<file path="src/rtl/bounce_scan_ctrl.sv">
// bounce_scan_ctrl
//   Steps a position counter between POS_MIN and POS_MAX. Each position
//   takes two phase steps. In bounce mode the sweep reverses at each end.
//   In wrap mode it jumps back to the start of the same direction. A
//   prescaler sets the step rate. Hold and enable freeze the sequence.
//
// Ports
//   ck        : clock, rising edge
//   reset     : asynchronous, active-high reset
//   en        : run enable (0 also clears the prescaler)
//   hold      : freeze sequence and prescaler
//   mode      : 0 = bounce, 1 = wrap (sampled only at an end decision)
//   div       : step period minus one (0 = step every cycle)
//   phase     : phase code UP_A=1, UP_B=5, DN_A=4, DN_B=2
//               (this is the FSM state register itself)
//   pos       : current position
//   dir       : 0 = ascending, 1 = descending
//   end_pulse : one-cycle pulse after a turnaround or wrap edge
//
// Handshake: there is none. en/hold/mode/div are level controls sampled on
// every rising edge of ck. All outputs are registered.
module bounce_scan_ctrl #(
  parameter int POS_W   = 3,
  parameter int POS_MIN = 1,
  parameter int POS_MAX = 6,
  parameter int DIV_W   = 8
) (
  input  logic             ck,
  input  logic             reset,
  input  logic             en,
  input  logic             hold,
  input  logic             mode,
  input  logic [DIV_W-1:0] div,
  output logic [2:0]       phase,
  output logic [POS_W-1:0] pos,
  output logic             dir,
  output logic             end_pulse
);

  // The state encodings are the phase codes. The phase output is then the
  // state register with no decode in between.
  typedef enum logic [2:0] {
    UP_A = 3'd1,
    UP_B = 3'd5,
    DN_A = 3'd4,
    DN_B = 3'd2
  } state_t;

  localparam logic [POS_W-1:0] PMIN = POS_W'(POS_MIN);
  localparam logic [POS_W-1:0] PMAX = POS_W'(POS_MAX);

  state_t             state_q, state_d;
  logic [POS_W-1:0]   pos_q, pos_d;
  logic               dir_q, dir_d;
  logic               end_q, end_d;
  logic [DIV_W-1:0]   cnt_q, cnt_d;
  logic               tick;

  // The >= compare lets a div lowered mid-count fire on the next cycle.
  // An equality compare would instead run past the new value and overrun.
  assign tick = en & ~hold & (cnt_q >= div);

  always_comb begin
    cnt_d = cnt_q;
    if (!en)       cnt_d = '0;          // en=0 dominates hold
    else if (hold) cnt_d = cnt_q;
    else if (tick) cnt_d = '0;
    else           cnt_d = cnt_q + 1'b1;
  end

  always_comb begin
    state_d = state_q;
    pos_d   = pos_q;
    dir_d   = dir_q;
    end_d   = 1'b0;
    case (state_q)
      UP_A: if (tick) state_d = UP_B;
      UP_B: if (tick) begin
        if (pos_q != PMAX) begin
          pos_d   = pos_q + 1'b1;
          state_d = UP_A;
        end else if (!mode) begin
          state_d = DN_A;
          dir_d   = 1'b1;
          end_d   = 1'b1;
        end else begin
          pos_d   = PMIN;
          state_d = UP_A;
          end_d   = 1'b1;
        end
      end
      DN_A: if (tick) state_d = DN_B;
      DN_B: if (tick) begin
        if (pos_q != PMIN) begin
          pos_d   = pos_q - 1'b1;
          state_d = DN_A;
        end else if (!mode) begin
          state_d = UP_A;
          dir_d   = 1'b0;
          end_d   = 1'b1;
        end else begin
          pos_d   = PMAX;
          state_d = DN_A;
          end_d   = 1'b1;
        end
      end
      default: begin
        // An unused encoding returns to the reset point without waiting for tick.
        state_d = UP_A;
        pos_d   = PMIN;
        dir_d   = 1'b0;
      end
    endcase
  end

  always_ff @(posedge ck or posedge reset) begin
    if (reset) begin
      state_q <= UP_A;
      pos_q   <= PMIN;
      dir_q   <= 1'b0;
      end_q   <= 1'b0;
      cnt_q   <= '0;
    end else begin
      state_q <= state_d;
      pos_q   <= pos_d;
      dir_q   <= dir_d;
      end_q   <= end_d;
      cnt_q   <= cnt_d;
    end
  end

  assign phase     = state_q;
  assign pos       = pos_q;
  assign dir       = dir_q;
  assign end_pulse = end_q;

endmodule

</file>
<file path="config.mk">
export PLATFORM = asap7
export DESIGN_NAME = bounce_scan_ctrl
export DESIGN_NICKNAME = d
export VERILOG_FILES = /design/src/rtl/bounce_scan_ctrl.sv
export SDC_FILE = /design/constraint.sdc
export NUM_CORES = 1
export LEC_CHECK = 0
export ABC_AREA = 1
export BUFFER_PORTS_ARGS = -buffer_cell BUFx2_ASAP7_75t_R
export CAP_MARGIN = 10
export CORE_AREA = 2 2 9.4 9.6
export CORNER = TC
export CTS_BUF_LIST = BUFx8_ASAP7_75t_R
export DETAILED_ROUTE_END_ITERATION = 10
export DIE_AREA = 0 0 11.4 11.6
export GPL_ROUTABILITY_DRIVEN = 0
export SLEW_MARGIN = 20
export SYNTH_ARGS = -nofsm -noshare
export SYNTH_HDL_FRONTEND = slang
export SYNTH_SLANG_ARGS = --single-unit
</file>
<file path="constraint.sdc">
# times in ps, capacitances in fF
create_clock -name ck -period 290 [get_ports ck]
set_clock_uncertainty 5 [all_clocks]
set_input_delay 43.5 -clock ck [delete_from_list [all_inputs] [get_ports ck]]
set_output_delay 43.5 -clock ck [all_outputs]
set_load 3 [all_outputs]
</file>
# Word level (Yosys, flattened, before mapping)
# Index checks and enable logic that the tools add are counted.
dict set report totals {
  mem_bits_rw 0
  romBits 0
  wordCells 65
  output_inout_bits 8
  latchBits 0
  regBits 16
  memories 0
}
dict set report op_classes {
  eq_ne 17
  multipliers 0
  bitwise_logic 4
  muxes 31
  n_reduce_logical 4
  n_shift 0
  addsub 3
  magnitude_cmp 1
  n_div 0
}
# operator n
set ops {}
lappend ops {{3-bit 2-to-1 mux} 14}
lappend ops {{8-bit 2-to-1 mux} 3}
lappend ops {{2-bit inequality test (second input constant)} 9}
lappend ops {{3-bit case mux with 4 select lines} 1}
lappend ops {{1-bit 2-to-1 mux} 10}
lappend ops {{3-bit inequality test (second input constant)} 3}
lappend ops {{3-bit case mux with 3 select lines} 1}
lappend ops {{8-bit by 1-bit adder with 8-bit output (second input constant)} 1}
lappend ops {{8-bit >= comparator} 1}
lappend ops {{7-bit AND reduction} 1}
lappend ops {{3-bit equality test (second input constant)} 2}
lappend ops {{5-bit AND reduction} 1}
lappend ops {{4-bit AND reduction} 1}
lappend ops {{3-bit by 1-bit adder with 3-bit output (second input constant)} 1}
lappend ops {{3-bit by 1-bit equality test with 1-bit output (second input constant)} 1}
lappend ops {{3-bit by 2-bit equality test with 1-bit output (second input constant)} 1}
lappend ops {{3-bit by 1-bit inequality test with 1-bit output (second input constant)} 1}
lappend ops {{1-bit case mux with 3 select lines} 1}
lappend ops {{3-bit by 1-bit subtractor with 3-bit output (second input constant)} 1}
lappend ops {{1-bit bitwise AND} 2}
lappend ops {{1-bit NOT} 2}
lappend ops {{1-bit case mux with 2 select lines} 1}
lappend ops {{2-bit OR reduction} 1}

# Logic depth before layout (Yosys ltp)
# Gate-level depths: netlist of run 1.
dict set report logic_depth {
  depth_word 6
  mapped_depth 10
}

# Least setup slack after synthesis of run 1
# Ideal clock, no wire load.
dict set report synth_timing {
  path_type {reg-to-reg}
  start {register cnt_q[7]}
  end {register pos_q[0], in the netlist pos[0]}
  path_stages_with_launch 10
  required_ps 263.4
  slack_ps 10.3
  path_buffers 0
  t_arrival_ps 253.0
  path_cell_list {DFFASRHQNx1 -> XOR2x2 -> NAND2x2 -> NOR2x2 -> INVx2 -> OAI21x1 -> NAND2x2 -> AOI21x1 -> AOI21x1 -> NOR2x2}
}
dict set report synth_between {
  elab_chain_cells 4
  word_cells_on_any_way 5
  classes_between {1 x order compare; 2 x eq/ne; 1 x bitwise; 1 x reduce/logical}
}
# element line
set synth_rtl {}
lappend synth_rtl {{start, declared} 56} ;# logic [DIV_W-1:0] cnt_q, cnt_d;
lappend synth_rtl {{start signal, assigned} 128} ;# cnt_q <= cnt_d;
lappend synth_rtl {{8-bit >= comparator *} 61} ;# assign tick = en & ~hold & (cnt_q >= div);
lappend synth_rtl {{1-bit bitwise AND *} 61}
lappend synth_rtl {{2-bit inequality test (no line)} -}
lappend synth_rtl {{5-bit AND reduction (no line) *} -}
lappend synth_rtl {{end signal, assigned} 125} ;# pos_q <= pos_d;
lappend synth_rtl {{end, declared} 53} ;# logic [POS_W-1:0] pos_q, pos_d;
# Every way passes the cells marked *; elsewhere a longest branch is shown, timed or not.
# A chain may end at the register's enable or synchronous reset.

# Final worst setup path of run 1
dict set report layout_timing {
  start {register cnt_q[7]}
  end {register cnt_q[3]}
}
dict set report layout_between {
  elab_chain_cells 5
}
# element line
set layout_rtl {}
lappend layout_rtl {{8-bit >= comparator} 61}
lappend layout_rtl {{1-bit bitwise AND} 61}
lappend layout_rtl {{8-bit 2-to-1 mux} 67} ;# else if (tick) cnt_d = '0;
lappend layout_rtl {{8-bit 2-to-1 mux} 66} ;# else if (hold) cnt_d = cnt_q;
lappend layout_rtl {{8-bit 2-to-1 mux} 65} ;# if (!en) cnt_d = '0;
# Every way passes these cells. The select of a mux whose other input is x is not followed.

==> metrics, run 1 <==
status=completed; Remaining DRCs=0; Die Ht=11.6 um; syn avg cell area=0.131 um2; Num Clock Sinks=16; FMAX=3.57 GHz; Vias=1398; die area=132 um2; nets=227; post-synthesis sequential area ratio=28.8%; antenna-violating nets left=0; drt initial violations=33; Area Overhead vs Synth=26.0%; hold_buf cts=0; wire length per cell=1.35 um; max_slew headroom=80.0%; combinational cell fraction of total power=59.4%; Post-CTS Resized=0; largest net degree at the start of global routing=17; dpl cells=261; worst IR drop on VDD=3.15 mV; detailed placement HPWL=322 um; Net Switching=0.170 mW; Maximum Capacitance Violations=0; H-tree depth=1; top-count cell post-synth=NOR2x1; Initial Util=39.3%; crit path max fanout=4; Final Total Pwr=0.389 mW; # rows=27; CTS tree=done; share of layout cells above drive strength 1=41.3%; top cells by area, synth=DFFASRHQNx1, NOR2x1, NAND2x1; Vias per Instance=5.24; sw frac=43.6%; setup ws final=9.72 ps; leak pwr=20.6 nW; Min-Delay Path Class=in2async; R2R Setup Slk=10 ps; Antenna Cells=0; worst r2r dst=cnt_q[3]$_DFFE_PP0P_; Post-Syn Area=21.0 um2; sequential share of power=23.1%; worst endpoint required time=311 ps; core area=53.5 um2; top-area cell type share of the netlist area=28.8%; Mapped Cells=161; crit end category=flop; YS warnings=1; power share of the clock group=17.4%; Clk pin slew, worst setup/hold paths=13 ps; ys async rst share=100%; Layout Cells excl Fill=267; Internal=0.220 mW; global-route wire length before repair=609 um; Die Span X=11.4 um; RSZ-0062 raised after global routing=false; grt total ovfl=0; GRT Overall Usage=3.41%; Clk Latency, worst-skew pair=44 ps; vias in the first global route=1412; largest area contributor in the netlist=DFFASRHQNx1; Root Driver=BUFx8; final core utilization=49.5%; most frequent cells after synthesis=NOR2x1, NAND2x1, DFFASRHQNx1, INVx1, AOI21x1; ys flop type=DFFASRHQNx1; clock buffer count from CTS=3; Cell Pwr Density=14700 nW/um2; Top Ports=21; critical path arrival=302 ps; Worst-Margin Slew=64.0 ps; CP startpoint kind=flop; Crit Path Class=reg2reg; filler instances=285; Setup Slack @ Placement=1.00 ps; crit path time final=280 ps; setup tns final=0 ps; post-synthesis sequential element count=16; Crit Reg-Reg Startpoint=cnt_q[7]$_DFFE_PP0P_; final period utilization=96.6%; WL final=360 um; TritonRoute pass-1 iters=2; FF-to-FF path depth=9; clk buf depth=2; synth unique cells=27; Max Slew Vio Count=0; final setup vio count=0; number of port buffers=20; Hold Fails Final Rpt=0
## worst max-delay path, stage by stage, from the launching register on
cell	delay, ps
DFFASRHQNx1	67
BUFx3	28
NOR2x1	12
AO21x1	25
AOI21x1	20
OAI21x1	21
NAND2x2	25
NAND2x2	18
INVx3	15
AND3x4	26
## placed cells by master (no fill, tap or decap), types with 3 or more instances in the layout
cell type and instances:
BUFx2 20, NAND2x2 6, OAI21x1 8, INVx3 3, NOR3x1 4, INVx1 14, INVx2 9, AND3x4 5
NOR2x1 21, OR3x1 4, NOR2x2 9, OA21x2 3, XOR2x2 6, NAND2x1 18, BUFx3 15, AND2x2 4
TIEHIx1 16, BUFx8 4, AOI21x1 10, DFFASRHQNx1 16, AO21x1 7
## through the flow
step / area [um2] / hold slack [ps]
2_1_floorplan: 21.7 / 40.8
3_3_place_gp: 25.6 / 65.8
3_5_place_dp: 25.6 / 67.0
4_1_cts: 26.3 / 18.6
5_1_grt: 26.5 / 20.6
6_report: 26.5 / 18.4
## per-layer routing
layer | share of wire [%] | wire length, um | global-route usage (%) | vias up
M1 | - | - | - | 591
M2 | 39 | 140 | 6.75 | 765
M3 | 54 | 195 | 7.62 | 29
M4 | 3.9 | 14 | 1.09 | 13
M5 | 2.5 | 9 | 0.890 | 0
M6 | 0 | 0 | 0 | 0
M7 | 0 | 0 | 0 | -
## registers in the layout (all words and copies together) (netlist names)
| register | flops |
|---|---|
| end_pulse | 1 |
| dir | 1 |
| phase | 3 |
| cnt_q | 8 |
| pos | 3 |
## final cells by class
type	instances	area, um2	area share (%)
Multi-Input combinational cell	116	13.3	50.3
Sequential cell	16	6.07	22.9
Timing Repair Buffer	35	2.77	10.5
Tap cell	54	1.57	5.94
Inverter	26	1.36	5.12
Clock buffer	4	0.700	2.64
Tie cell	16	0.700	2.64
## repair_timing
item,in CTS,in global routing
setup buffers,0,2
hold endpoints to repair,0,0
setup endpoints to repair,0,8
## how the worst max path moves through the flow
stage | startpoint | cells after the start | end | slack (ps)
floorplan | cnt_q[7]$_DFFE_PP0P_ | 9 | pos[0]$_DFFE_PP1P_ | 10
detailed placement | cnt_q[1]$_DFFE_PP0P_ | 9 | pos[2]$_DFFE_PP0P_ | 1
global route | cnt_q[7]$_DFFE_PP0P_ | 9 | cnt_q[3]$_DFFE_PP0P_ | 0.01
global placement | cnt_q[1]$_DFFE_PP0P_ | 9 | pos[1]$_DFFE_PP0P_ | 3
CTS | cnt_q[1]$_DFFE_PP0P_ | 9 | pos[1]$_DFFE_PP0P_ | 4
finish | cnt_q[7]$_DFFE_PP0P_ | 9 | cnt_q[3]$_DFFE_PP0P_ | 10
## power by group through the flow
| stage | Combinational [mW] | Sequential, mW | Clock (mW) |
|---|---|---|---|
| after floorplan | 0.188 | 0.0910 | 0 |
| after global placement | 0.232 | 0.0910 | 0 |
| after detailed placement | 0.233 | 0.0911 | 0 |
| after CTS | 0.234 | 0.0903 | 0.0696 |
| after global routing | 0.244 | 0.0915 | 0.0711 |
| final | 0.232 | 0.0901 | 0.0679 |
## cell families (layout without fill, tap and decap cells)
family	after synthesis	in the layout	synth area share, %
AO/OA/AOI/OAI	31	31	16.1
other	1	16	0.208
AND/OR/NAND/NOR	75	75	39.5
flip-flops	16	16	28.8
buffers and inverters	28	65	7.55
XOR/XNOR	10	10	7.76
Note: power is estimated with default switching activity, not from simulation.
==> run 2, diff against run 1 <==
Settings changed: CELL_PAD_IN_SITES_DETAIL_PLACEMENT set to 2, CELL_PAD_IN_SITES_GLOBAL_PLACEMENT set to 2, CORE_AREA 2 2 9.4 9.6 to 1 1 8.9 9.1, DIE_AREA 0 0 11.4 11.6 to 0 0 9.9 10.1, GPL_ROUTABILITY_DRIVEN 0 to unset, PLACE_DENSITY_LB_ADDON set to 0.1.
==> run 2 against run 1 <==
Effect of this change:
- total power shrank 1.9%
- clock power shrank 18%
- die area down 24%
- non-clock buffer count increased by 6
- wire length grew 16%
- worst setup slack gained 1.0 ps
- largest power group unchanged
- core utilization down 5.4 points
==> metrics, run 2 (synthesized netlist as in run 1, its figures left out) <==
RSZ-0062 raised after global routing=true (was false); TritonRoute pass-1 iters=2 (unchanged); Root Driver=BUFx8 (unchanged); global route hottest layer=M3 (unchanged); WL final=417 um (was 360 um); GRT Overall Usage=5.53% (was 3.41%); nets=233 (was 227); Reg area=6.07 um2 (unchanged); clk buf depth=2 (unchanged); Remaining DRCs=0 (unchanged); Max Slew Vio Count=0 (unchanged); Top Ports=21 (unchanged); Num Clock Sinks=16 (unchanged); vias in the first global route=1554 (was 1412); worst r2r dst=pos[1]$_DFFE_PP0P_ (was cnt_q[3]$_DFFE_PP0P_); crit path max fanout=4 (unchanged); Clk pin slew, worst setup/hold paths=13 ps (about the same); most common cell after layout, fill and taps aside=NOR2x1 (unchanged); largest net degree at the start of global routing=10 (was 17); Clk Latency, worst-skew pair=44 ps (about the same); FF-to-FF path depth=9 (unchanged); core area=61.3 um2 (was 53.5 um2); filler instances=414 (was 285); global-route wire length before repair=710 um (was 609 um); worst endpoint required time=312 ps (was 311 ps); Die Ht=10.1 um (was 11.6 um); Vias=1418 (was 1398); FMAX=3.58 GHz (was 3.57 GHz); Cell Pwr Density=14100 nW/um2 (was 14700 nW/um2); clock buffer count from CTS=3 (unchanged); GP Congestion=0.513; CTS tree=done (unchanged); number of port buffers=20 (unchanged); Area Overhead vs Synth=28.5% (was 26.0%); M2 usage=10.3% (was 6.75%); crit end category=flop (unchanged); crit path time final=279 ps (was 280 ps); Post-CTS Resized=0 (unchanged); max_slew headroom=72.9% (was 80.0%); M3 Usage GRT=13.6% (was 7.62%); final period utilization=96.3% (was 96.6%); Initial Util=34.3% (was 39.3%); M2 wire length=155 um (was 140 um); Min-Delay Path Class=in2async (unchanged); Crit Path Class=reg2reg (unchanged); Most flops, register=cnt_q (unchanged); setup tns final=0 ps (unchanged); hold_buf cts=0 (unchanged); H-tree depth=1 (unchanged); critical path arrival=301 ps (was 302 ps); Crit Reg-Reg Startpoint=cnt_q[7]$_DFFE_PP0P_ (unchanged); Post-CTS Setup Inserts=0 (unchanged); detailed placement HPWL=374 um (was 322 um); routed wl M3=237 um (was 195 um); status=completed (unchanged); Hold Fails Final Rpt=0 (unchanged); Multi-input gate area=13.3 um2 (unchanged); most frequent cells in the layout=NOR2x1, BUFx2, BUFx3 (was NOR2x1, BUFx2, NAND2x1); Vias per Instance=5.14 (was 5.24); antenna-violating nets left=0 (unchanged); grt total ovfl=0 (unchanged); GR Util M4=0.770% (was 1.09%); drt initial violations=23 (was 33); final setup vio count=0 (unchanged); Critical path origin=cnt_q[7]$_DFFE_PP0P_ (unchanged); M4 wire length=11 um (was 14 um); # rows=29 (was 27); leak pwr=21.5 nW (was 20.6 nW); R2R Setup Slk=11 ps (was 10 ps); wire length per cell=1.51 um (was 1.35 um); Antenna Cells=0 (unchanged); Die Span X=9.90 um (was 11.4 um); share of layout cells above drive strength 1=42.7% (was 41.3%); die area=100 um2 (was 132 um2); Maximum Capacitance Violations=0 (unchanged); CP startpoint kind=flop (unchanged); max reg flops=8 (unchanged); worst IR drop on VDD=2.61 mV (was 3.15 mV); Worst-Margin Slew=86.7 ps (was 64.0 ps); Worst setup endpoint=pos[1]$_DFFE_PP0P_ (was cnt_q[3]$_DFFE_PP0P_); Final Total Pwr=0.382 mW (was 0.389 mW)
[run 2: metrics by stage]
stage | instance area (um2) | worst slack, ps | utilization, % | hold slack (ps) | instances
3_5_place_dp | 25.9 | 0.991 | 42.3 | 61.8 | 267
3_3_place_gp | 25.9 | 10.2 | 42.3 | 60.5 | 267
5_1_grt | 27.0 | -1.75 | 44.1 | 16.4 | 276
4_1_cts | 26.4 | 3.36 | 43.1 | 14.1 | 270
2_1_floorplan | 21.7 | 10.3 | - | 40.8 | 176
6_report | 27.0 | 10.7 | 44.1 | 12.9 | 276
[run 2: report_power, final]
part           total (mW)  switching (mW)  internal (mW)
clock              0.0554          0.0203         0.0351
combinational       0.237           0.134          0.102
sequential         0.0902          0.0177         0.0726
total               0.382           0.172          0.210
[run 2: how the worst min path moves through the flow]
stage / end / slack (ps) / cells after the start
after detailed placement: dir$_DFFE_PP0P_ / 62 / 2
final: dir$_DFFE_PP0P_ / 13 / 2
after global routing: phase[2]$_DFFE_PP0P_ / 16 / 2
after floorplan: cnt_q[2]$_DFFE_PP0P_ / 41 / 1
after global placement: dir$_DFFE_PP0P_ / 60 / 2
after CTS: dir$_DFFE_PP0P_ / 14 / 2
[run 2: worst max-delay path, cell delays in order (launching register included)]
cell and delay [ps]:
DFFASRHQNx1 74, XOR2x2 46, NAND2x2 11, NOR2x2 14
INVx2 8, OAI21x1 20, NAND2x2 17, AOI21x1 29
AOI21x1 23, NOR2x2 12
[run 2: layer usage]
| layer | part of all wire, % | up-vias |
|---|---|---|
| M7 | 0 | - |
| M6 | 0 | 0 |
| M5 | 3.1 | 0 |
| M4 | 2.6 | 13 |
| M3 | 57 | 28 |
| M2 | 37 | 776 |
| M1 | - | 601 |
[run 2: final cells by class]
cell class,instances,area share (%)
well taps,58,6.26
tie cells,16,2.59
multi-input cells,116,49.4
repair buffers,41,12.4
inverters,26,5.02
clock buffers,3,1.94
flip-flops and latches,16,22.4
